The PDK used here is IHP SG13G2 with a modified .lib file: the timing, capacitance and power values were changed, while the .lef, .gds and wire RC files are unchanged. All results below are for the modified .lib, and differ from what the original PDK gives.

===== config.mk =====
export PLATFORM = ihp-sg13g2
export DESIGN_NAME = speed_arbiter_ctrl
export DESIGN_NICKNAME = d
export VERILOG_FILES = /design/src/rtl/speed_arbiter_ctrl_pkg.sv /design/src/rtl/speed_arbiter_ctrl_req_qualifier.sv /design/src/rtl/speed_arbiter_ctrl.sv
export SDC_FILE = /design/constraint.sdc
export NUM_CORES = 1
export LEC_CHECK = 0
export ABC_AREA = 1
export BUFFER_PORTS_ARGS = -buffer_cell sg13g2_buf_2
export CAP_MARGIN = 20
export CORE_MARGIN = 20
export CORE_UTILIZATION = 40
export DETAILED_ROUTE_END_ITERATION = 6
export GPL_ROUTABILITY_DRIVEN = 0
export GPL_TIMING_DRIVEN = 0
export LIB_FILES = /design/modified/sg13g2_stdcell_typ_1p20V_25C.lib
export PLACE_DENSITY = 0.57
export SYNTH_ARGS = -nofsm -noshare
export SYNTH_HDL_FRONTEND = slang
export SYNTH_SLANG_ARGS = --single-unit

===== constraint.sdc =====
create_clock -name clk -period 0.9 [get_ports clk]
set_clock_uncertainty 0.05 [all_clocks]
set_input_delay 0.045 -clock clk [delete_from_list [all_inputs] [get_ports clk]]
set_output_delay 0.045 -clock clk [all_outputs]
set_load 0.01 [all_outputs]

===== src/rtl/speed_arbiter_ctrl_pkg.sv =====
// Shared speed-control definitions.
//   SPEED_W : width of the speed datapath (8 bits).
//   state_t : FSM state encoding (IDLE=0, ACCEL=1, BRAKE=2, CRUISE=3).
package speed_arbiter_ctrl_pkg;

  localparam int unsigned SPEED_W = 8;

  typedef enum logic [1:0] {
    IDLE   = 2'd0,
    ACCEL  = 2'd1,
    BRAKE  = 2'd2,
    CRUISE = 2'd3
  } state_t;

endpackage


===== src/rtl/speed_arbiter_ctrl_req_qualifier.sv =====
// Request qualifier: a saturating counter of consecutive high samples.
// The counter clears on any low sample; qual is registered and goes high
// on the same edge that the counter reaches HOLD.
//   clk     : clock, rising edge
//   clr_bar : asynchronous active-low reset
//   req     : raw request
//   qual    : request held high for HOLD consecutive edges
module req_qualifier #(
  parameter int unsigned HOLD = 2
) (
  input  logic clk,
  input  logic clr_bar,
  input  logic req,
  output logic qual
);

  localparam int unsigned CW = (HOLD > 1) ? $clog2(HOLD + 1) : 1;
  localparam logic [CW-1:0] HOLD_C = CW'(HOLD);

  logic [CW-1:0] cnt;
  logic [CW-1:0] cnt_nxt;

  always_comb begin
    cnt_nxt = '0;
    if (req) cnt_nxt = (cnt == HOLD_C) ? cnt : cnt + 1'b1;
  end

  always_ff @(posedge clk or negedge clr_bar) begin
    if (!clr_bar) begin
      cnt  <= '0;
      qual <= 1'b0;
    end else begin
      cnt  <= cnt_nxt;
      qual <= (cnt_nxt == HOLD_C);
    end
  end

endmodule


===== src/rtl/speed_arbiter_ctrl.sv =====
// Speed arbiter: qualifies accelerate/brake requests and drives a Moore FSM
// that ramps, brakes, holds or coasts an 8-bit speed value.
//   clk       : clock, rising edge
//   clr_bar   : asynchronous active-low reset
//   accel_req : accelerate request
//   brake_req : brake request (priority over accelerate)
//   cruise_en : hold speed when nothing is qualified
//   speed     : current speed (registered)
//   accel_gnt : state is ACCEL
//   brake_gnt : state is BRAKE
//   at_max    : speed == MAX_SPEED
//   at_min    : speed == 0
//   state     : encoded FSM state
module speed_arbiter_ctrl
  import speed_arbiter_ctrl_pkg::*;
#(
  parameter int unsigned MAX_SPEED  = 120,
  parameter int unsigned ACCEL_STEP = 2,
  parameter int unsigned BRAKE_STEP = 4,
  parameter int unsigned HOLD       = 2,
  parameter int unsigned COAST_DIV  = 8
) (
  input  logic               clk,
  input  logic               clr_bar,
  input  logic               accel_req,
  input  logic               brake_req,
  input  logic               cruise_en,
  output logic [SPEED_W-1:0] speed,
  output logic               accel_gnt,
  output logic               brake_gnt,
  output logic               at_max,
  output logic               at_min,
  output logic [1:0]         state
);

  localparam int unsigned CDW = (COAST_DIV > 1) ? $clog2(COAST_DIV) : 1;
  localparam logic [CDW-1:0]   COAST_LAST = CDW'(COAST_DIV - 1);
  localparam logic [SPEED_W:0] MAX9 = (SPEED_W + 1)'(MAX_SPEED);
  localparam logic [SPEED_W:0] ACC9 = (SPEED_W + 1)'(ACCEL_STEP);
  localparam logic [SPEED_W:0] BRK9 = (SPEED_W + 1)'(BRAKE_STEP);

  logic accel_q;
  logic brake_q;

  req_qualifier #(.HOLD(HOLD)) u_accel_qual (
    .clk     (clk),
    .clr_bar (clr_bar),
    .req     (accel_req),
    .qual    (accel_q)
  );

  req_qualifier #(.HOLD(HOLD)) u_brake_qual (
    .clk     (clk),
    .clr_bar (clr_bar),
    .req     (brake_req),
    .qual    (brake_q)
  );

  state_t             st;
  state_t             st_nxt;
  logic [CDW-1:0]     coast_cnt;
  logic [CDW-1:0]     coast_nxt;
  logic [SPEED_W-1:0] speed_nxt;
  logic [SPEED_W:0]   up9;
  logic [SPEED_W-1:0] dn;
  logic               coast_wrap;

  always_comb begin
    st_nxt = IDLE;
    if (brake_q)        st_nxt = BRAKE;
    else if (accel_q)   st_nxt = ACCEL;
    else if (cruise_en) st_nxt = CRUISE;

    // Nine-bit sum so the clamp sees the true value even past 255.
    up9 = {1'b0, speed} + ACC9;
    if (up9 > MAX9) up9 = MAX9;
    dn = ({1'b0, speed} < BRK9) ? '0 : speed - BRK9[SPEED_W-1:0];

    coast_wrap = (coast_cnt == COAST_LAST);
    coast_nxt  = '0;
    speed_nxt  = speed;
    unique case (st)
      ACCEL:  speed_nxt = up9[SPEED_W-1:0];
      BRAKE:  speed_nxt = dn;
      CRUISE: speed_nxt = speed;
      IDLE: begin
        coast_nxt = coast_wrap ? '0 : coast_cnt + 1'b1;
        if (coast_wrap && speed != '0) speed_nxt = speed - 1'b1;
      end
      default: speed_nxt = speed;
    endcase
  end

  // Flags are registered from next-state values so they line up with the
  // registered state/speed they describe.
  always_ff @(posedge clk or negedge clr_bar) begin
    if (!clr_bar) begin
      st        <= IDLE;
      speed     <= '0;
      coast_cnt <= '0;
      accel_gnt <= 1'b0;
      brake_gnt <= 1'b0;
      at_max    <= 1'b0;
      at_min    <= 1'b1;
    end else begin
      st        <= st_nxt;
      speed     <= speed_nxt;
      coast_cnt <= coast_nxt;
      accel_gnt <= (st_nxt == ACCEL);
      brake_gnt <= (st_nxt == BRAKE);
      at_max    <= (speed_nxt == MAX9[SPEED_W-1:0]);
      at_min    <= (speed_nxt == '0);
    end
  end

  assign state = st;

endmodule


===== ihp-sg13g2_excerpts/config.mk =====
# Some lines of ihp-sg13g2/config.mk
# A value set with ?= is a default, which the design's own settings replace.
export DONT_USE_CELLS += \
sg13g2_lgcp_1 \
sg13g2_sighold \
sg13g2_slgcp_1 \
sg13g2_dfrbp_2
export IO_PLACER_V ?= Metal2
export IO_PLACER_H ?= Metal3
export MIN_ROUTING_LAYER    ?= Metal2
export MAX_ROUTING_LAYER    ?= Metal5

===== ihp-sg13g2_excerpts/tech.lef =====
# Some lines of ihp-sg13g2/lef/sg13g2_tech.lef
LAYER Metal2
  TYPE ROUTING ;
  DIRECTION VERTICAL ;
  PITCH 0.48 ;
  WIDTH 0.20 ;
END Metal2
LAYER Metal3
  TYPE ROUTING ;
  DIRECTION HORIZONTAL ;
  PITCH 0.42 ;
  WIDTH 0.20 ;
END Metal3
LAYER Metal4
  TYPE ROUTING ;
  DIRECTION VERTICAL ;
  PITCH 0.48 ;
  WIDTH 0.20 ;
END Metal4
LAYER Metal5
  TYPE ROUTING ;
  DIRECTION HORIZONTAL ;
  PITCH 0.42 ;
  WIDTH 0.20 ;
END Metal5
# Some lines of ihp-sg13g2/lef/sg13g2_stdcell.lef
SITE CoreSite
  CLASS CORE ;
  SIZE 0.48 BY 3.78 ;
END CoreSite

===== ihp-sg13g2_excerpts/setRC.tcl =====
# Some lines of ihp-sg13g2/setRC.tcl
# Resistance in kohm and capacitance in pF, per um of wire. Final timing uses extracted values instead.
set_layer_rc -layer Metal2 -resistance 2.53519E-03 -capacitance 1.69121E-04
set_layer_rc -layer Metal3 -resistance 1.54329E-03 -capacitance 1.82832E-04
set_layer_rc -layer Metal4 -resistance 6.31424E-04 -capacitance 1.66454E-04
set_layer_rc -layer Metal5 -resistance 6.84051E-04 -capacitance 8.57431E-05
set_wire_rc -signal -resistance 2.07259E-03 -capacitance 1.73072E-04
set_wire_rc -clock -resistance 2.48603E-03 -capacitance 1.44812E-04

===== ihp-sg13g2_excerpts/modified/cells.lib =====
/* modified .lib: these are not the original PDK's values */
/* An excerpt, not the whole library; the values are the modified ones that the flow read. It holds,
   for a selection of cell families, the type with the most total area after synthesis of the first
   run. Some cells of the worst setup path after synthesis of the first run are included. Delay
   tables are given for some arcs of that path, cut to the rows and columns near its slews and
   loads. Further tables are examples, with their first few index points only. Other cells,
   attributes and tables are omitted. */
/* /design/modified/sg13g2_stdcell_typ_1p20V_25C.lib (modified) */
library (sg13g2_stdcell_typ_1p20V_25C) {
  delay_model : table_lookup;
  capacitive_load_unit (1,pf);
  leakage_power_unit : "1pW";
  time_unit : "1ns";
  voltage_unit : "1V";
  nom_voltage : 1.2;
  power_lut_template (POWER_7x7ds1) {
    variable_1 : input_transition_time;
    variable_2 : total_output_net_capacitance;
  }
  lu_table_template (TIMING_DELAY_7x7ds1) {
    variable_1 : input_net_transition;
    variable_2 : total_output_net_capacitance;
  }
  power_lut_template (passive_POWER_7x1ds1) {
    variable_1 : input_transition_time;
  }
  cell (sg13g2_a21oi_1) {
    area : 9.072;
    cell_leakage_power : 107.608;
    pin (Y) {
      direction : "output";
      function : "!((A1*A2)+B1)";
      timing () {
        related_pin : "A1";
        timing_sense : negative_unate;
        timing_type : combinational;
        cell_rise (TIMING_DELAY_7x7ds1) {
          index_1 ("0.0186, 0.0966");
          index_2 ("0.001, 0.0234, 0.039");
          values ( \
            "0.0450338, 0.171555, 0.257987", \
            "0.0697419, 0.202716, 0.289554" \
          );
        }
      }
    }
    pin (A1) {
      direction : "input";
      capacitance : 0.00331531;
    }
    pin (A2) {
      direction : "input";
      capacitance : 0.00335444;
    }
    pin (B1) {
      direction : "input";
      capacitance : 0.00316612;
    }
  }
  cell (sg13g2_buf_16) {
    area : 45.36;
    cell_leakage_power : 2396.72;
    pin (X) {
      direction : "output";
      function : "A";
      timing () {
        related_pin : "A";
        timing_sense : positive_unate;
        timing_type : combinational;
        cell_rise (TIMING_DELAY_7x7ds1) {
          index_1 ("0.0186, 0.0966");
          index_2 ("0.001, 0.3744");
          values ( \
            "0.0531711, 0.123445", \
            "0.0889295, 0.160337" \
          );
        }
      }
    }
    pin (A) {
      direction : "input";
      capacitance : 0.0177319;
    }
  }
  cell (sg13g2_dfrbpq_1) {
    area : 48.9888;
    cell_leakage_power : 505.411;
    pin (Q) {
      direction : "output";
      function : "IQ";
      timing () {
        related_pin : "CLK";
        timing_sense : non_unate;
        timing_type : rising_edge;
        cell_rise (TIMING_DELAY_7x7ds1) {
          index_1 ("0.0186, 0.0966");
          index_2 ("0.001, 0.0234, 0.039");
          values ( \
            "0.0828454, 0.117425, 0.140382", \
            "0.102758, 0.137642, 0.160661" \
          );
        }
      }
    }
    pin (CLK) {
      direction : "input";
      capacitance : 0.00285277;
      internal_power () {
        rise_power (passive_POWER_7x1ds1) {
          index_1 ("0.0186, 0.0966");
          values ( \
            "0.0100526, 0.00970106" \
          );
        }
      }
    }
    pin (D) {
      direction : "input";
      capacitance : 0.00146221;
    }
    pin (RESET_B) {
      direction : "input";
      capacitance : 0.00523926;
    }
    ff (IQ,IQN) {
      clear : "RESET_B'";
      clocked_on : "CLK";
      next_state : "D";
    }
  }
  cell (sg13g2_inv_1) {
    area : 5.4432;
    cell_leakage_power : 85.0543;
    pin (Y) {
      direction : "output";
      function : "!(A)";
      timing () {
        related_pin : "A";
        timing_sense : negative_unate;
        timing_type : combinational;
        cell_rise (TIMING_DELAY_7x7ds1) {
          index_1 ("0.0186, 0.0966");
          index_2 ("0.001, 0.0234");
          values ( \
            "0.0180969, 0.0747093", \
            "0.0350534, 0.112094" \
          );
        }
      }
    }
    pin (A) {
      direction : "input";
      capacitance : 0.00286745;
    }
  }
  cell (sg13g2_nand2_1) {
    area : 7.2576;
    cell_leakage_power : 95.0574;
    pin (Y) {
      direction : "output";
      function : "!(A*B)";
      timing () {
        related_pin : "A";
        timing_sense : negative_unate;
        timing_type : combinational;
        cell_fall (TIMING_DELAY_7x7ds1) {
          index_1 ("0.0186, 0.0966");
          index_2 ("0.001, 0.0234");
          values ( \
            "0.0229135, 0.0943479", \
            "0.0402277, 0.125855" \
          );
        }
      }
      internal_power () {
        related_pin : "B";
        rise_power (POWER_7x7ds1) {
          index_1 ("0.0186, 0.0966, 0.174");
          index_2 ("0.001, 0.0234");
          values ( \
            "0.00172634, 0.00185691", \
            "0.00159133, 0.00173643", \
            "0.00169429, 0.00168186" \
          );
        }
      }
    }
    pin (A) {
      direction : "input";
      capacitance : 0.00274163;
    }
    pin (B) {
      direction : "input";
      capacitance : 0.00282921;
    }
  }
  cell (sg13g2_nand2_2) {
    area : 10.8864;
    pin (Y) {
      direction : "output";
      function : "!(A*B)";
      timing () {
        related_pin : "B";
        timing_sense : negative_unate;
        timing_type : combinational;
        cell_fall (TIMING_DELAY_7x7ds1) {
          index_1 ("0.0186, 0.0966");
          index_2 ("0.001, 0.0468");
          values ( \
            "0.0254902, 0.101221", \
            "0.0435902, 0.129316" \
          );
        }
      }
    }
    pin (A) {
      direction : "input";
      capacitance : 0.00531204;
    }
    pin (B) {
      direction : "input";
      capacitance : 0.00542747;
    }
  }
  cell (sg13g2_nor2_1) {
    area : 7.2576;
    cell_leakage_power : 84.582;
    pin (Y) {
      direction : "output";
      function : "!(A+B)";
      timing () {
        related_pin : "B";
        timing_sense : negative_unate;
        timing_type : combinational;
        cell_rise (TIMING_DELAY_7x7ds1) {
          index_1 ("0.0186, 0.0966");
          index_2 ("0.001, 0.0234");
          values ( \
            "0.0198485, 0.094015", \
            "0.0326582, 0.113785" \
          );
        }
      }
      internal_power () {
        related_pin : "B";
        rise_power (POWER_7x7ds1) {
          index_1 ("0.0186, 0.0966");
          index_2 ("0.001, 0.0234, 0.039");
          values ( \
            "0.0019538, 0.00231924, 0.00232143", \
            "0.00188083, 0.00209769, 0.00212875" \
          );
        }
      }
    }
    pin (A) {
      direction : "input";
      capacitance : 0.00346638;
    }
    pin (B) {
      direction : "input";
      capacitance : 0.00332773;
    }
  }
  cell (sg13g2_nor2_2) {
    area : 10.8864;
    pin (Y) {
      direction : "output";
      function : "!(A+B)";
      timing () {
        related_pin : "B";
        timing_sense : negative_unate;
        timing_type : combinational;
        cell_rise (TIMING_DELAY_7x7ds1) {
          index_1 ("0.0186, 0.0966");
          index_2 ("0.001, 0.0234, 0.039");
          values ( \
            "0.0173941, 0.0556176, 0.081186", \
            "0.0288875, 0.0746155, 0.100758" \
          );
        }
      }
    }
    pin (A) {
      direction : "input";
      capacitance : 0.00661578;
    }
    pin (B) {
      direction : "input";
      capacitance : 0.00638892;
    }
  }
  cell (sg13g2_o21ai_1) {
    area : 9.072;
    cell_leakage_power : 122.841;
    pin (Y) {
      direction : "output";
      function : "!((A1+A2)*B1)";
      timing () {
        related_pin : "A1";
        timing_sense : negative_unate;
        timing_type : combinational;
        cell_rise (TIMING_DELAY_7x7ds1) {
          index_1 ("0.0186, 0.0966, 0.174");
          index_2 ("0.001, 0.0234");
          values ( \
            "0.0621626, 0.207973", \
            "0.0886739, 0.23811", \
            "0.105912, 0.263901" \
          );
        }
      }
    }
    pin (A1) {
      direction : "input";
      capacitance : 0.0032704;
    }
    pin (A2) {
      direction : "input";
      capacitance : 0.00324038;
    }
    pin (B1) {
      direction : "input";
      capacitance : 0.00311334;
    }
  }
  cell (sg13g2_xnor2_1) {
    area : 14.5152;
    cell_leakage_power : 368.11;
    pin (Y) {
      direction : "output";
      function : "!(A^B)";
      timing () {
        related_pin : "A";
        timing_sense : non_unate;
        timing_type : combinational;
        cell_rise (TIMING_DELAY_7x7ds1) {
          index_1 ("0.0186, 0.0966");
          index_2 ("0.001, 0.0234, 0.039");
          values ( \
            "0.0299179, 0.102528, 0.151991", \
            "0.0450658, 0.120221, 0.169883" \
          );
        }
      }
    }
    pin (A) {
      direction : "input";
      capacitance : 0.00573423;
    }
    pin (B) {
      direction : "input";
      capacitance : 0.00519008;
    }
  }
}

The following results are with the modified .lib, not the original.
* Word-level counts from Yosys, hierarchy flattened
Cells that the tools add are included.
** Storage, ports and cells
- Bits in writable memories :: 0
- Latch bits :: 0
- Memory bits (read-only) :: 0
- Word-level logic and storage cells :: 47
- Memories :: 0
- Register bits after elaboration :: 23
- Output and inout bits :: 14
** Operators by class
- Multiply operators :: 0
- Div/mod/pow operators :: 0
- Add/sub/neg operators :: 6
- Equal/unequal tests :: 11
- Muxes and demuxes :: 13
- Reductions and logical operators :: 4
- Order comparisons :: 2
- Bitwise logic cells :: 0
- Shift operators :: 0
** Operators by type and width (number)
- $pmux W8 S4 :: 1
- $mux W8 :: 3
- $eq A2 B2 Y1 const B :: 7
- $mux W2 :: 7
- $add A8 B2 Y9 const B :: 1
- $gt A9 B7 Y1 const B :: 1
- $eq A8 B7 Y1 const B :: 1
- $logic_not A8 Y1 :: 1
- $lt A8 B3 Y1 const B :: 1
- $reduce_bool A8 Y1 :: 1
- $sub A8 B1 Y8 const B :: 1
- $sub A8 B3 Y8 const B :: 1
- $mux W3 :: 2
- $add A2 B1 Y2 const B :: 2
- $eq A2 B1 Y1 const B :: 2
- $add A3 B1 Y3 const B :: 1
- $eq A3 B3 Y1 const B :: 1
- $logic_not A2 Y1 :: 1
- $logic_and A1 B1 Y1 :: 1

* Depth between registers and ports, before layout
Gate-level depths: netlist of the first run.
- Depth after elaboration :: 5
- Gate-level depth with buffers :: 13
- Depth with buffers taken out :: 12

* Modules after synthesis
A second synthesis of the first run with hierarchy kept.
** Unflattened totals
- Cell total of the unflattened synthesis :: 179
- Area, all modules :: 2431.2 um^2
** Modules (own cells, without submodules)
- speed_arbiter_ctrl :: area an instance 2159.0 um^2, instances 1, cells each 167, seq. area each 832.8 um^2
- req_qualifier :: area an instance 136.1 um^2, instances 2, cells each 6, seq. area each 98.0 um^2

* Worst setup path after synthesis of the first run
OpenSTA, ideal clock, no wires.
- Kind :: register to register
- Start point :: register speed[4]
- End point :: register at_max
- Cell stages (with the launch flop) :: 14
- Data required time :: 0.789 ns
- Clock period less this slack :: 0.720 ns
- Slack :: 0.180 ns
- Library setup time :: 0.061 ns
- Arrival time :: 0.609 ns
- Buffers on the path :: 1
- Cells stage by stage :: dfrbpq_1 buf_16 nand2_2 nor2_1 nand2_1 nand2_2 nor2b_2 nor2_2 nor2b_2 nor2_1 nor2_2 nand2_1 nor2_1 nor2b_1
** On the way
- Longest elaborated chain between the ends :: 5
- Elaborated cells between the ends (all ways) :: 12
- Those cells by class :: add/sub: 3; order compare: 2; eq/ne: 1; mux: 4; reduce/logical: 2
** Ends and longest elaborated chain
- start, declared :: RTL line speed_arbiter_ctrl.sv:28 : output logic [SPEED_W-1:0] speed,
- start signal, assigned :: RTL line speed_arbiter_ctrl.sv:107 : speed <= speed_nxt;
- $add A8 B2 Y9 / $reduce_bool A8 Y1 (equally long branches) :: RTL line speed_arbiter_ctrl.sv:75, speed_arbiter_ctrl.sv:88
- $gt A9 B7 Y1 / $logic_and A1 B1 Y1 (equally long branches) :: RTL line speed_arbiter_ctrl.sv:76, speed_arbiter_ctrl.sv:88
- $mux W8 (on tied branches) :: RTL line speed_arbiter_ctrl.sv:76, speed_arbiter_ctrl.sv:88
- $pmux W8 S4 (*) :: RTL line speed_arbiter_ctrl.sv:82 : unique case (st)
- $eq A8 B7 Y1 (*) :: RTL line speed_arbiter_ctrl.sv:111 : at_max <= (speed_nxt == MAX9[SPEED_W-1:0]);
- end signal, assigned :: RTL line speed_arbiter_ctrl.sv:111
- end, declared :: RTL line speed_arbiter_ctrl.sv:31 : output logic at_max,
Every way passes the cells marked *; elsewhere a longest branch is shown, timed or not.

* Worst setup path in the final report of the first run
- Start point :: register speed[4]
- End point :: register at_min
** On the way
- Longest elaborated chain between the ends :: 5
- Elaborated cells between the ends (all ways) :: 12
- Those cells by class :: add/sub: 3; order compare: 2; mux: 4; reduce/logical: 3
** Ends and longest elaborated chain
- $add A8 B2 Y9 / $reduce_bool A8 Y1 (equally long branches) :: RTL line speed_arbiter_ctrl.sv:75, speed_arbiter_ctrl.sv:88
- $gt A9 B7 Y1 / $logic_and A1 B1 Y1 (equally long branches) :: RTL line speed_arbiter_ctrl.sv:76, speed_arbiter_ctrl.sv:88
- $mux W8 (on tied branches) :: RTL line speed_arbiter_ctrl.sv:76, speed_arbiter_ctrl.sv:88
- $pmux W8 S4 (*) :: RTL line speed_arbiter_ctrl.sv:82
- $logic_not A8 Y1 (*) :: RTL line speed_arbiter_ctrl.sv:112 : at_min <= (speed_nxt == '0);
- end signal, assigned :: RTL line speed_arbiter_ctrl.sv:112
- end, declared :: RTL line speed_arbiter_ctrl.sv:32 : output logic at_min,
Marks and branches as above.

* Use of the excerpt's cells after synthesis of the first run
** Cells by type
- dfrbpq_1 :: number 21, area 1028.8 um^2
- nor2_1 :: number 44, area 319.3 um^2
- nand2_1 :: number 23, area 166.9 um^2
- inv_1 :: number 22, area 119.8 um^2
- nor2_2 :: number 11, area 119.8 um^2
- xnor2_1 :: number 7, area 101.6 um^2
- nand2_2 :: number 8, area 87.1 um^2
- buf_16 :: number 1, area 45.4 um^2
- o21ai_1 :: number 5, area 45.4 um^2
- a21oi_1 :: number 2, area 18.1 um^2
- types not in the excerpt (9) :: number 47, area 500.8 um^2
- all cells :: number 191, area 2552.9 um^2

* Cell delays on the worst setup path before layout of the first run
OpenSTA, ideal clock, no wires.
** Launch
- Kind :: register to register
- Clock arrival at the launching flip-flop :: 0.0000 ns
** Arc by arc
- dfrbpq_1 :: arc CLK->Q, edge in and out rise->rise, input transition 0.0000 ns, output load 0.0280 pF, cell delay 0.1194 ns
- buf_16 :: arc A->X, edge in and out rise->rise, input transition 0.0645 ns, output load 0.0527 pF, cell delay 0.0840 ns
- nand2_2 :: arc B->Y, edge in and out rise->fall, input transition 0.0275 ns, output load 0.0067 pF, cell delay 0.0372 ns
- nor2_1 :: arc B->Y, edge in and out fall->rise, input transition 0.0292 ns, output load 0.0029 pF, cell delay 0.0281 ns
- nand2_1 :: arc B->Y, edge in and out rise->fall, input transition 0.0252 ns, output load 0.0052 pF, cell delay 0.0417 ns
- nand2_2 :: arc A->Y, edge in and out fall->rise, input transition 0.0334 ns, output load 0.0065 pF, cell delay 0.0247 ns
- nor2b_2 :: arc B_N->Y, edge in and out rise->rise, input transition 0.0238 ns, output load 0.0168 pF, cell delay 0.0716 ns
- nor2_2 :: arc B->Y, edge in and out rise->fall, input transition 0.0487 ns, output load 0.0153 pF, cell delay 0.0280 ns
- nor2b_2 :: arc A->Y, edge in and out fall->rise, input transition 0.0245 ns, output load 0.0034 pF, cell delay 0.0221 ns
- nor2_1 :: arc B->Y, edge in and out rise->fall, input transition 0.0189 ns, output load 0.0062 pF, cell delay 0.0191 ns
- nor2_2 :: arc B->Y, edge in and out fall->rise, input transition 0.0192 ns, output load 0.0087 pF, cell delay 0.0306 ns
- nand2_1 :: arc A->Y, edge in and out rise->fall, input transition 0.0303 ns, output load 0.0032 pF, cell delay 0.0329 ns
- nor2_1 :: arc B->Y, edge in and out fall->rise, input transition 0.0253 ns, output load 0.0026 pF, cell delay 0.0264 ns
- nor2b_1 :: arc B_N->Y, edge in and out rise->rise, input transition 0.0234 ns, output load 0.0014 pF, cell delay 0.0429 ns
** End of the path
- Arrival time :: 0.6087 ns
- Data required time :: 0.7890 ns
- Slack :: 0.1802 ns

The following results are with the modified .lib, not the original.
==> results.ini, run 1 <==
[synth]
yosysMostFrequentCell=nor2_1
synthTopCellsByArea=dfrbpq_1 40%, nor2_1 13%, nand2_1 6.5%
synth_cells=191
synth_seq_cells=21
synth_area_per_cell_um2=13.4
netlist.area_leader.share_pct=40.3
syn_area_um2=2550
yosys_warnings=1
yosysSeqAreaShare_pct=40.3
ys.flop_type=dfrbpq_1
synth_common_cells=44 x nor2_1, 23 x nand2_1, 22 x inv_1
synthDistinctLibCells=19
synth.net_count=196
yosys.area.top_type=dfrbpq_1

[drt]
drt_iter0_markers=51
highest_layer=Metal4
metal2_length_mm=2.63
avgRoutedWirePerCell_um=20.7
ant_nets=0
drc=0
num_vias=1213
metal3_length_mm=2.01
wl_metal4_um=68
firstDrtPassIters=4
drt-total-wl_mm=4.71
viasPerCell=5.34

[power_and_ir_drop]
p_per_area_nw_per_um2=1140
p_leak_uw=0.211
ir_worst_vdd_mv=9.04

[worst_setup_path]
cp_max_fo=8
crit_slowest_cell=dfrbpq_1
worst_setup_path_start_kind=flop
rr_endpoint=at_min
ff2ff_setup_slack_ns=0.08
slowest_delay_ns=0.12
rr_worst_depth=11
path_class=reg2reg
crit_end=at_min
cp-end-kind=flop
cp_data_arrival_time_ns=0.89
r2r-start=speed[4]
required_ns=0.97
cp_num_cells=11
crit_start=speed[4]
cp_cell_sequence=buf_16 -> nand2_2 -> nor2_1 -> nand2_1 -> nand2_2 -> nor2b_2 -> nor2_2 -> nand2b_1 -> nand3_1 -> nor3_1 -> nand2_1
path_delay_family=simple AND/OR/NAND/NOR gates
cp.buffers_inverters=1

[floorplan]
row_count=20
taps=0
die_area_um2=14400
design.core.area_um2=6020
die_x_um=120
initial_utilization_pct=42.4
die_y_um=120
io_pins=19

[cts]
clkTransAtPathRegs_ns=0.04
tritoncts=built
cts_sinks=21
cts_buffer_depth=2
ctsHtreeMaxLevel=2
clkLatencyLatePin_ns=0.18
cts_made_buffers=5
cts-root-buf=buf_4

[sta]
worst_slack_ns=0.0752
finalSetupTns_ns=0
fin_crit_sh_pct=91.6
setup_viol=0
slew_viol_final=0
clock.fmax_mhz=1210
tightestPinTransition_ns=0.218
holdWs_ns=0.0487
hold_viol=0
relSlewSlack_pct=91.3
period_needed_ns=0.825
drv_fanout=0
rsz0062_at_grt=no

[placement]
dp_hpwl_mm=3.77
pre_cts_ws_ns=0.0363
place_inst=214
port_buffers=18

[final_layout]
finish.utilization_pct=48.3
nNetsFinal=231
n_antenna_cell=0
areaGrowthSynthToFinish_pct=13.9
drive_gt1_share_pct=26.9
fin_cells=227
fill_cells=382

[hold_path]
hold_class=in2async

[status]
status=finished, final reports clean

[run]
cap_violations=0

[global_route]
grt_max_degree=9
grt_use_total_pct=4.66
overflow=0
antenna_found_initial=0
grt_pass1_vias=1242
grt_pass1_wl_mm=7.45

==> cells in the final DEF (no fill, tap or decap), drive strengths merged, types with 3 or more instances in the layout <==
master       netlist  final
o21ai              5      5
dlygate4sd3        0      3
nor3              19     19
buf                1     31
dfrbpq            21     21
inv               26     29
nor2b             19     19
xnor2              7      7
nor2              55     55
nand2             31     31
==> report_power, final <==
part           switching, uW  total, uW  internal (uW)
logic                    798       1360            565
registers                174       1550           1380
clock network            211        393            182
total                   1180       3310           2130
==> worst min-delay path by stage <==
stage,depth (start not counted),slack [ns],endpoint,startpoint
final,2,0.05,speed[7],clr_bar
after global routing,2,0.05,speed[7],clr_bar
after CTS,2,0.05,speed[7],clr_bar
after detailed placement,0,0.08,brake_gnt,u_brake_qual.cnt[1]
after global placement,0,0.08,brake_gnt,u_brake_qual.cnt[1]
after floorplan,0,0.05,accel_gnt,clr_bar
==> logic make-up after synthesis <==
group	after synthesis	synth area share (%)
XOR/XNOR	7	3.98
flip-flops	21	40.3
AO/OA/AOI/OAI	7	2.49
AND/OR/NAND/NOR	129	45.2
buffers and inverters	27	8.03
==> state kept, by name (all words and copies together) (netlist names) <==
register	count
speed	8
at_min	1
brake_gnt	1
u_accel_qual.cnt	2
state	2
at_max	1
coast_cnt	3
u_brake_qual.cnt	2
accel_gnt	1
==> layout make-up <==
class	instances	area, um^2	share of cell area (%)
plain buffers	1	45.4	1.56
repair buffers	28	265	9.11
clock buffers	5	72.6	2.50
multi-input cells	143	1320	45.4
clock inverters	3	16.3	0.561
flip-flops and latches	21	1030	35.4
inverters	26	160	5.49
==> per-layer routing <==
metal   up-vias  GRT usage, %
Metal5        -             0
Metal4        0             0
Metal3       16          6.76
Metal2      519          12.7
Metal1      678             -
==> metrics by stage <==
| stage | cell area [um^2] | power [uW] |
|---|---|---|
| after global placement | 2720 | 2860 |
| after detailed placement | 2750 | 2900 |
| after CTS | 2890 | 3310 |
| after global routing | 2910 | 3520 |
| final | 2910 | 3310 |
| after floorplan | 2550 | 2520 |
==> repair_timing <==
action | in CTS | in global routing
setup endpoints to repair | 0 | 2
hold buffers | 3 | 0
endpoints found under the hold margin | 6 | 0
setup buffers | 0 | 2
resized for setup | 0 | 2
(Power assumes the default switching activity.)
==> run 2, diff against run 1 <==
--- a/config.mk
+++ b/config.mk
@@ -9,12 +9,12 @@
 export BUFFER_PORTS_ARGS = -buffer_cell sg13g2_buf_2
 export CAP_MARGIN = 20
 export CORE_MARGIN = 20
-export CORE_UTILIZATION = 40
+export CORE_UTILIZATION = 50
 export DETAILED_ROUTE_END_ITERATION = 6
 export GPL_ROUTABILITY_DRIVEN = 0
 export GPL_TIMING_DRIVEN = 0
 export LIB_FILES = /design/modified/sg13g2_stdcell_typ_1p20V_25C.lib
-export PLACE_DENSITY = 0.57
+export PLACE_DENSITY = 0.69
 export SYNTH_ARGS = -nofsm -noshare
 export SYNTH_HDL_FRONTEND = slang
 export SYNTH_SLANG_ARGS = --single-unit
The following results are with the modified .lib, not the original.
==> run 2 against run 1 <==
Sequential cell count did not move. First-iteration DRC count fell by 41%. Fmax rose by 0.57%. Critical path depth rose by 1. Die area fell by 14%. Combinational power fell by 4%. Via count barely moved. Worst hold slack improved by 0.041 ns. Routed wire length fell by 5.9%. Highest routed layer unchanged.
==> results.ini, run 2 (same netlist as run 1, synthesis figures left out) <==
[status]
status=finished, final reports clean

[global_route]
grt_pass1_wl_mm=7.32
grt_max_degree=9
antenna_found_initial=0
grt_use_metal4_pct=0
grt_use_total_pct=5.21
overflow=0
grt_pass1_vias=1285
global_route.usage.metal3_pct=8.61
grt_busiest_layer=Metal2
metal2_usage_pct=12.8

[final_layout]
areaGrowthSynthToFinish_pct=13.6
n_antenna_cell=0
top_register=speed
final_area_um2=2900
nNetsFinal=229
largest_reg_flops=8
reg_top3=speed: 8 flops, coast_cnt: 3 flops
mostFrequentLayoutCells=44 x nor2_1, 25 x inv_1, 23 x nand2_1
final_common_cell=nor2_1
finish.utilization_pct=60.0
drive_gt1_share_pct=26.7

[run]
cap_violations=0

[drt]
drt_iter0_markers=30
num_vias=1214
ant_nets=0
firstDrtPassIters=4
viasPerCell=5.40
avgRoutedWirePerCell_um=19.7
drc=0
drt-total-wl_mm=4.43

[sta]
drv_fanout=0
period_needed_ns=0.820
finalSetupTns_ns=0
relSlewSlack_pct=91.6
hold_viol=0
setup_viol=0
tightestPinTransition_ns=0.211
rsz0062_at_grt=no
holdWs_ns=0.0901
clock.fmax_mhz=1220
slew_viol_final=0
fin_crit_sh_pct=91.1
worst_slack_ns=0.0798

[worst_setup_path]
path_class=reg2reg
cp_max_fo=8
crit_start=speed[2]
worst_setup_path_start_kind=flop
cp-end-kind=flop
cp_data_arrival_time_ns=0.89
ff2ff_setup_slack_ns=0.08
r2r-start=speed[2]
rr_worst_depth=12
rr_endpoint=at_max
required_ns=0.97

[floorplan]
die_area_um2=12400
design.core.area_um2=4830
die_x_um=111
die_y_um=111
io_pins=19
initial_utilization_pct=52.8
taps=0
row_count=18

[power_and_ir_drop]
p_per_area_nw_per_um2=1120
p_leak_uw=0.138
ir_worst_vdd_mv=10.1

[cts]
cts_made_buffers=5
ctsHtreeMaxLevel=2
cts-root-buf=buf_4
cts_sinks=21
tritoncts=built
cts_setup_buffers=0
cts_buffer_depth=2
clkTransAtPathRegs_ns=0.04
clkLatencyLatePin_ns=0.18

[placement]
pre_cts_ws_ns=0.0643
port_buffers=18
dp_hpwl_mm=3.57
place_area_um2=2750

[hold_path]
min_path_cells=0
hold_class=reg2reg
worstHoldStart=u_brake_qual.cnt[1]
hold_end=brake_gnt

## run 2: cell count changes in the layout (fill, tap and decap cells not counted)
cell,change
buf_1,-3
dfrbpq_1,+1
dlygate4sd3_1,+1
dfrbpq_2,-1
## run 2: cell type report
type,instances,area [um^2]
fill,287,1930
multi-input combinational,143,1320
sequential,21,1030
timing repair buffer,26,259
inverter,26,160
clock buffer,5,72.6
buffer,1,45.4
clock inverter,3,16.3
## run 2: metrics by stage
stage               total power (uW)  cells
detailed placement              2860    213
global route                    3460    225
global placement                2830    209
CTS                             3270    225
floorplan                       2520    191
finish                          3250    225
## run 2: what timing repair did
action                     CTS  global route
resized for setup            0             1
setup endpoints to repair    0             2
hold endpoints to repair     7             0
hold buffers                 4             0
## run 2: critical path, stage by stage, from the launching register on
cell and delay, ns:
dfrbpq_1 0.15, nand2_2 0.09, nand2_1 0.06, nand2_1 0.05, nand2_2 0.03, nor2b_2 0.08, nor2_2 0.04, nor2b_2 0.03
nor2_1 0.02, nor2_2 0.04, nand2_1 0.04, nor2_1 0.03, nor2b_1 0.05
## run 2: routing by layer
metal   vias up  routed length (um)  part of all wire, %
Metal5        -                   0                    0
Metal4        0                  36                 0.81
Metal3        7                2090                   47
Metal2      538                2300                   52
Metal1      669                   -                    -
## run 2: report_power, final
group / switching (uW) / total [uW] / internal, uW
combinational: 756 / 1310 / 556
sequential: 165 / 1540 / 1370
clock: 222 / 404 / 182
total: 1140 / 3250 / 2110
## run 2: worst max-delay path by stage
stage	end	slack (ns)	cells after the start
after global placement	at_max	0.10	12
after detailed placement	at_max	0.06	11
after global routing	at_max	0.009	12
final	at_max	0.08	12
after CTS	at_max	0.06	11
after floorplan	at_max	0.18	13
==> run 3, diff against run 2 <==
--- a/config.mk
+++ b/config.mk
@@ -15,6 +15,7 @@
 export GPL_TIMING_DRIVEN = 0
 export LIB_FILES = /design/modified/sg13g2_stdcell_typ_1p20V_25C.lib
 export PLACE_DENSITY = 0.69
+export RECOVER_POWER = 25
 export SYNTH_ARGS = -nofsm -noshare
 export SYNTH_HDL_FRONTEND = slang
 export SYNTH_SLANG_ARGS = --single-unit
The following results are with the modified .lib, not the original.
==> run 3 against run 2 <==
Die area is the same. Clock power hardly changed. Critical path depth unchanged. Setup slack about the same. Worst hold slack unchanged. Global-route usage did not move. Final area fell by 0.25%. Sequential cell count unchanged. Non-clock buffer count did not move. Cell count unchanged. Sequential share of layout area is 0.089 points higher. First-iteration DRC count stayed put. Highest routed layer unchanged.
==> results.ini, run 3 (same netlist as run 1, synthesis figures left out) <==
[global_route]
antenna_found_initial=0
grt_pass1_vias=1285
overflow=0
grt_max_degree=9
grt_pass1_wl_mm=7.32
grt_use_total_pct=5.21

[drt]
drc=0
drt-total-wl_mm=4.43
avgRoutedWirePerCell_um=19.7
num_vias=1214
ant_nets=0
firstDrtPassIters=4
drt_iter0_markers=30
viasPerCell=5.40

[run]
cap_violations=0

[final_layout]
mostFrequentLayoutCells=44 x nor2_1, 26 x inv_1, 23 x nand2_1
final_area_um2=2890
nNetsFinal=229
finish.utilization_pct=59.9
reg_top3=speed: 8 flops, coast_cnt: 3 flops
top_register=speed
drive_gt1_share_pct=24.9
n_antenna_cell=0
final_common_cell=nor2_1
areaGrowthSynthToFinish_pct=13.4
largest_reg_flops=8

[placement]
dp_hpwl_mm=3.57
place_area_um2=2750
port_buffers=18

[floorplan]
die_y_um=111
io_pins=19
die_x_um=111
initial_utilization_pct=52.8
design.core.area_um2=4830
taps=0
row_count=18
die_area_um2=12400

[sta]
slew_viol_final=0
period_needed_ns=0.820
hold_viol=0
fin_crit_sh_pct=91.1
clock.fmax_mhz=1220
drv_fanout=0
relSlewSlack_pct=91.6
finalSetupTns_ns=0
rsz0062_at_grt=no
tightestPinTransition_ns=0.211
setup_viol=0

[hold_path]
hold_class=reg2reg

[power_and_ir_drop]
p_per_area_nw_per_um2=1120
p_leak_uw=0.138
finalPower_uw=3250
ir_worst_vdd_mv=10.1

[cts]
cts_made_buffers=5
cts-root-buf=buf_4
clkLatencyLatePin_ns=0.18
clkTransAtPathRegs_ns=0.04
ctsHtreeMaxLevel=2
cts_buffer_depth=2
tritoncts=built
cts_sinks=21

[worst_setup_path]
cp-end-kind=flop
worst_setup_path_start_kind=flop
cp_data_arrival_time_ns=0.89
path_class=reg2reg
cp_max_fo=8
required_ns=0.97

[status]
status=finished, final reports clean

## run 3: per-stage QoR
step	setup WS, ns	cells	hold slack [ns]
2_1_floorplan	0.180	191	0.0464
3_3_place_gp	0.104	209	0.0814
3_5_place_dp	0.0643	213	0.0849
4_1_cts	0.0606	225	0.0908
5_1_grt	0.00935	225	0.0986
6_report	0.0801	225	0.0901
## run 3: critical path, cell delays in order, from the launching register on
cell,delay (ns)
dfrbpq_1,0.15
nand2_2,0.09
nand2_1,0.06
nand2_1,0.05
nand2_2,0.03
nor2b_2,0.08
nor2_2,0.04
nor2b_2,0.03
nor2_1,0.02
nor2_2,0.04
nand2_1,0.04
nor2_1,0.03
nor2b_1,0.05
## run 3: what timing repair did
item                       4_1_cts  5_1_grt
setup endpoints to repair        0        2
hold buffers                     4        0
setup buffers                    0        0
hold endpoints to repair         7        0
resized for setup                0        1
## run 3: where the power goes
| group | total, uW | switching (uW) | internal, uW |
|---|---|---|---|
| Combinational | 1310 | 756 | 553 |
| Sequential | 1540 | 165 | 1370 |
| Clock | 404 | 222 | 182 |
## run 3: per-layer routing
metal / vias up / global-route usage (%) / wire length (um)
Metal5: - / 0 / 0
Metal4: 0 / 0 / 36
Metal3: 7 / 8.61 / 2090
Metal2: 538 / 12.8 / 2300
Metal1: 669 / - / -
## run 3: cell type report
cell class,count,area (um^2)
clock buffer,5,72.6
buffer,1,45.4
fill,290,1940
clock inverter,3,16.3
multi-input combinational,143,1320
sequential,21,1030
timing repair buffer,26,254
inverter,26,158
## run 3: path summary, 6_finish.rpt
path	from	end	slack (ns)	depth (start not counted)
min in group asynchronous	clr_bar	speed[5]	0.15	2
max	speed[2]	at_max	0.08	12
min reg2reg	u_brake_qual.cnt[1]	brake_gnt	0.09	0
max in group asynchronous	clr_bar	accel_gnt	0.39	3
min	u_brake_qual.cnt[1]	brake_gnt	0.09	0
max reg2reg	speed[2]	at_max	0.08	12
